**src/rtl/reg_file_sb.sv**
```systemverilog
// reg_file_sb: two-read / one-write integer register file with same-cycle
// write-through bypass, optional hardwired-zero r0, and a per-register busy
// scoreboard (issue sets, writeback clears, flush clears all) feeding RAW
// hazard detection in decode.
module reg_file_sb #(
  parameter int DATA_W   = 32,
  parameter int NREGS    = 32,
  parameter int ADDR_W   = $clog2(NREGS),
  parameter int ZERO_REG = 1
) (
  input  logic              clk,
  input  logic              reset,
  input  logic              write_en,
  input  logic [ADDR_W-1:0] write_addr,
  input  logic [DATA_W-1:0] write_data,
  input  logic [ADDR_W-1:0] read_addr_1,
  input  logic [ADDR_W-1:0] read_addr_2,
  output logic [DATA_W-1:0] read_data_1,
  output logic [DATA_W-1:0] read_data_2,
  output logic              read_busy_1,
  output logic              read_busy_2,
  input  logic              issue_en,
  input  logic [ADDR_W-1:0] issue_addr,
  input  logic              flush,
  output logic [ADDR_W:0]   busy_count
);

  localparam logic ZERO_EN = (ZERO_REG != 0);

  logic [DATA_W-1:0] regs_q [NREGS];
  logic [DATA_W-1:0] regs_d [NREGS];
  logic [NREGS-1:0]  busy_q;
  logic [NREGS-1:0]  busy_d;
  logic [ADDR_W:0]   busy_count_q;
  logic [ADDR_W:0]   busy_count_d;

  logic wr_ok;
  logic iss_ok;

  // Writes and issues targeting a hardwired r0 are suppressed.
  always_comb begin
    wr_ok  = write_en && !(ZERO_EN && (write_addr == '0));
    iss_ok = issue_en && !(ZERO_EN && (issue_addr == '0));
  end

  // Register data next state: single write port.
  always_comb begin
    for (int i = 0; i < NREGS; i++) begin
      regs_d[i] = regs_q[i];
    end
    if (wr_ok) begin
      regs_d[write_addr] = write_data;
    end
  end

  // Busy next state: flush dominates; otherwise writeback clears, then issue
  // sets so a new producer to the same register keeps it pending.
  always_comb begin
    busy_d = busy_q;
    if (flush) begin
      busy_d = '0;
    end else begin
      if (wr_ok) begin
        busy_d[write_addr] = 1'b0;
      end
      if (iss_ok) begin
        busy_d[issue_addr] = 1'b1;
      end
    end
  end

  // Population count of the next-state busy vector, registered alongside it.
  always_comb begin
    busy_count_d = '0;
    for (int i = 0; i < NREGS; i++) begin
      busy_count_d = busy_count_d + {{ADDR_W{1'b0}}, busy_d[i]};
    end
  end

  // State registers; async reset clears data, busy bits and the count.
  always_ff @(posedge clk or posedge reset) begin
    if (reset) begin
      for (int i = 0; i < NREGS; i++) begin
        regs_q[i] <= '0;
      end
      busy_q       <= '0;
      busy_count_q <= '0;
    end else begin
      for (int i = 0; i < NREGS; i++) begin
        regs_q[i] <= regs_d[i];
      end
      busy_q       <= busy_d;
      busy_count_q <= busy_count_d;
    end
  end

  // Read port 1: array read, then write bypass, then r0 override.
  always_comb begin
    read_data_1 = regs_q[read_addr_1];
    if (wr_ok && (write_addr == read_addr_1)) begin
      read_data_1 = write_data;
    end
    if (ZERO_EN && (read_addr_1 == '0)) begin
      read_data_1 = '0;
    end
  end

  // Read port 2: same structure as port 1.
  always_comb begin
    read_data_2 = regs_q[read_addr_2];
    if (wr_ok && (write_addr == read_addr_2)) begin
      read_data_2 = write_data;
    end
    if (ZERO_EN && (read_addr_2 == '0)) begin
      read_data_2 = '0;
    end
  end

  // Busy flags come straight from registered state; no bypass of a
  // same-cycle issue or writeback.
  always_comb begin
    read_busy_1 = busy_q[read_addr_1] && !(ZERO_EN && (read_addr_1 == '0));
    read_busy_2 = busy_q[read_addr_2] && !(ZERO_EN && (read_addr_2 == '0));
  end

  assign busy_count = busy_count_q;

endmodule

```
**config.mk**
```make
export PLATFORM = asap7
export DESIGN_NAME = reg_file_sb
export DESIGN_NICKNAME = d
export VERILOG_FILES = /design/src/rtl/reg_file_sb.sv
export SDC_FILE = /design/constraint.sdc
export NUM_CORES = 2
export LEC_CHECK = 0
export ABC_CLOCK_PERIOD_IN_PS = 8550
export BUFFER_PORTS_ARGS = -buffer_cell BUFx2_ASAP7_75t_R
export CORE_UTILIZATION = 26
export CORNER = TC
export DETAILED_ROUTE_END_ITERATION = 12
export PLACE_DENSITY = 0.44
export RECOVER_POWER = 100
export REMOVE_ABC_BUFFERS = 1
export SLEW_MARGIN = 5
export SYNTH_ARGS = -nofsm -noshare
export SYNTH_HDL_FRONTEND = slang
export SYNTH_SLANG_ARGS = --single-unit
```
**constraint.sdc**
```tcl
# times in ps, capacitances in fF
create_clock -name clk -period 8550 [get_ports clk]
set_input_delay 855 -clock clk [delete_from_list [all_inputs] [get_ports clk]]
set_output_delay 855 -clock clk [all_outputs]
set_load 0.5 [all_outputs]
```
==> impl_metrics.tcl <==
set metrics [dict create \
    drtAntennaViolNets 0 \
    synthCells 7605 \
    clkLatencyLatePin_ps 105 \
    drt_first_pass_iters 6 \
    dieWidth_microns 63.4 \
    outcome "complete, but fails checks" \
    synth_seq_cells 1030 \
    first_iter_violations 2438 \
    n_antenna_cell 0 \
    coreArea_sq_mm 0.00376 \
    regArea_sq_um 390 \
    grt_pass1_vias 66342 \
    leakagePower_nw 716 \
    cts_resized 0 \
    grt_start_max_net_pins 143 \
    slew_violations 1412 \
    layout-drive-gt1-share 0.324 \
    pin_count 129 \
    crit_path_start_kind "input port" \
    clkTransAtPathRegs_ps 17 \
    period_share 0.317 \
    cp_max_fo 142 \
    clock.fmax_mhz 369 \
    cts-root-buf "BUFx16f" \
    drc 0 \
    powerDensity_mw_per_mm2 474 \
    post-cts-setup-buffers 0 \
    viasPerCell 9.25 \
    p_sw_mw 0.151 \
    chipHeight_microns 63.4 \
    fin_nets 8302 \
    power_frac_comb 0.317 \
    setup_viol 0 \
    worstSetupEndpointType "output port" \
    power_frac_seq 0.384 \
    cts_max_path_buffers 3 \
    ys_seq_area_frac 0.398 \
    max_slew_margin -1.34 \
    die_area_sq_mm 0.00402 \
    dp_hpwl_microns 21800 \
    place_area_sq_mm 0.00102 \
    placementRows 227 \
    r2r_end "busy_count[4]" \
    grt_usage 0.113 \
    reg2reg_depth 18 \
    violations "capacitance limit, slew limit" \
    holdCritStartpoint "busy_q[0]" \
    multi_input_area_sq_um 501 \
    cts_num_sinks 1030 \
    cts_buffers 66 \
    hold_viol_final 0 \
    r2r_slack_ps 7746 \
    io_buffers 128 \
    grt_pass1_wl_microns 52600 \
    synthSimpleGateAreaFrac 0.192 \
    drt_wl_total_microns 39900 \
    design_area_sq_mm 0.00105 \
    synth_cell_types 39 \
    post-route-min-period_ps 2709 \
    finalPower_mw 0.497 \
    vias 82870 \
    criticalPathCategory "input port to output port" \
    tightest_slew_ps 749 \
    p_clk_frac 0.300 \
    synth_compound_area_frac 0.310 \
    start_util 0.261 \
    n_fill_cell 17112 \
    critical_path.endpoint "read_data_2[25]" \
    hold_class "flip-flop to flip-flop" \
    r2r-start "busy_q[5]" \
    wl_per_cell_microns 4.45 \
    ir_drop_mv 0.229 \
    area_delta_synth_final_pct 6.99 \
    switching_share 0.304 \
    avgSynthCellArea_sq_um 0.129 \
    htree_num_levels 3 \
    rsz0062_at_grt "false" \
    gp_congestion 0.574 \
    synth-xor-area-share 0.00392 \
    yosysWarnings 1 \
    synth_area_sq_um 981 \
    crit_required_ps 7695 \
    critPathArrivalTime_ps 1854 \
    cts_hold_buf 0 \
    synthAdderAreaFrac 0.00511 \
    p_int_mw 0.345 \
    setup_tns_ps 0 \
    finClkSkew_ps 3.36 \
    grt-ovfl-total 0 \
    synth_comb_area_leader "compound AO/OA/AOI/OAI gates" \
    worstSetupStartpoint "read_addr_2[0]" \
    cts_tree "done" \
    maxCapViolations 3 \
]
[synthesized netlist by cell type, drive strengths merged]
| cell type | number | area, sq um |
|---|---|---|
| AND2 | 33 | 3.00 |
| AND3 | 69 | 6.04 |
| AND4 | 19 | 1.97 |
| AND5 | 5 | 0.933 |
| AO21 | 742 | 64.9 |
| AO22 | 8 | 1.05 |
| AO221 | 79 | 11.5 |
| AO32 | 71 | 8.28 |
| AOI21 | 2 | 0.233 |
| BUF | 781 | 58.1 |
| DFFASRHQN | 1030 | 390 |
| FA | 22 | 4.49 |
| INV | 706 | 30.9 |
| MAJ | 4 | 0.525 |
| NAND2 | 1291 | 113 |
| NAND3 | 1 | 0.160 |
| NOR2 | 136 | 12.0 |
| OA21 | 1093 | 112 |
| OA211 | 873 | 102 |
| OA22 | 18 | 2.62 |
| OA33 | 1 | 0.146 |
| OAI21 | 1 | 0.117 |
| OAI22 | 15 | 2.19 |
| OR2 | 207 | 18.1 |
| OR3 | 351 | 30.7 |
| OR4 | 19 | 1.94 |
| OR5 | 3 | 0.350 |
| TIEHI | 1 | 0.0437 |
| XNOR2 | 22 | 3.53 |
| XOR2 | 2 | 0.321 |
[worst min path at each step]
stage / endpoint / depth (start not counted)
final: busy_q[0] / 1
after CTS: busy_q[0] / 1
after floorplan: busy_q[0] / 1
after global placement: busy_q[0] / 1
after detailed placement: busy_q[0] / 1
after global routing: busy_q[0] / 1
[layer usage]
layer	GRT usage	vias up	wire [microns]
M1	-	26182	-
M2	0.273	49710	15500
M3	0.226	6517	18800
M4	0.0367	441	4630
M5	0.0178	18	945
M6	0	2	10
M7	0	-	3
[metrics by stage]
| step | util | std cells | setup slack (ps) | hold WS [ps] |
|---|---|---|---|---|
| 3_3_place_gp | 0.270 | 8834 | 6189 | 64.2 |
| 2_1_floorplan | - | 7853 | 4800 | 59.8 |
| 5_1_grt | 0.279 | 8956 | 5836 | 65.8 |
| 4_1_cts | 0.280 | 8954 | 6182 | 64.4 |
| 6_report | 0.279 | 8956 | 5841 | 63.6 |
| 3_5_place_dp | 0.270 | 8836 | 6187 | 63.9 |
[state kept, by name, summed over array words and instances (netlist names)]
signal and flops:
busy_count 6, busy_q 32, regs_q 992
[layout make-up]
class / count / share of cell area
tap: 683 / 0.0190
inverter: 706 / 0.0296
clock inverter: 12 / 0.00131
sequential: 1030 / 0.372
timing repair buffer: 302 / 0.0243
tie: 1030 / 0.0429
clock buffer: 106 / 0.0334
multi-input combinational: 5087 / 0.477
[power by group through the flow]
stage	Clock, mW	Sequential, mW	Combinational (mW)
CTS	0.150	0.191	0.156
finish	0.149	0.191	0.157
floorplan	0	0.199	0.126
detailed placement	0	0.193	0.155
global placement	0	0.193	0.154
global route	0.155	0.192	0.164
[cell families (layout without fill, tap and decap cells)]
| logic type | Yosys count | in the layout |
|---|---|---|
| AO/OA/AOI/OAI | 2903 | 2903 |
| AND/OR/NAND/NOR | 2134 | 2134 |
| buffers and inverters | 1487 | 1126 |
| flip-flops | 1030 | 1030 |
| adder cells (fa/ha/maj) | 26 | 26 |
| XOR/XNOR | 24 | 24 |
| other | 1 | 1030 |
[layout by cell type (no fill, tap or decap), drive strengths merged, types with 3 or more instances in the layout]
cell type / n
AND5: 5
AO32: 71
OR3: 351
AO22: 8
OA211: 873
MAJ: 4
OA22: 18
OR4: 19
AO221: 79
OAI22: 15
NOR2: 136
OA21: 1093
OR2: 207
OR5: 3
TIEHI: 1030
DFFASRHQN: 1030
FA: 22
XNOR2: 22
AO21: 742
AND2: 33
NAND2: 1291
AND3: 69
BUF: 408
INV: 717
AND4: 19
[worst max-delay path: stages]
cell	delay, ps
BUFx2	27
INVx1	200
BUFx2	278
AND2x2	156
AO221x1	60
AND3x1	25
OR4x1	18
OA211x2	27
AO21x1	32
BUFx2	28
Note: power is estimated with default switching activity, not from simulation.
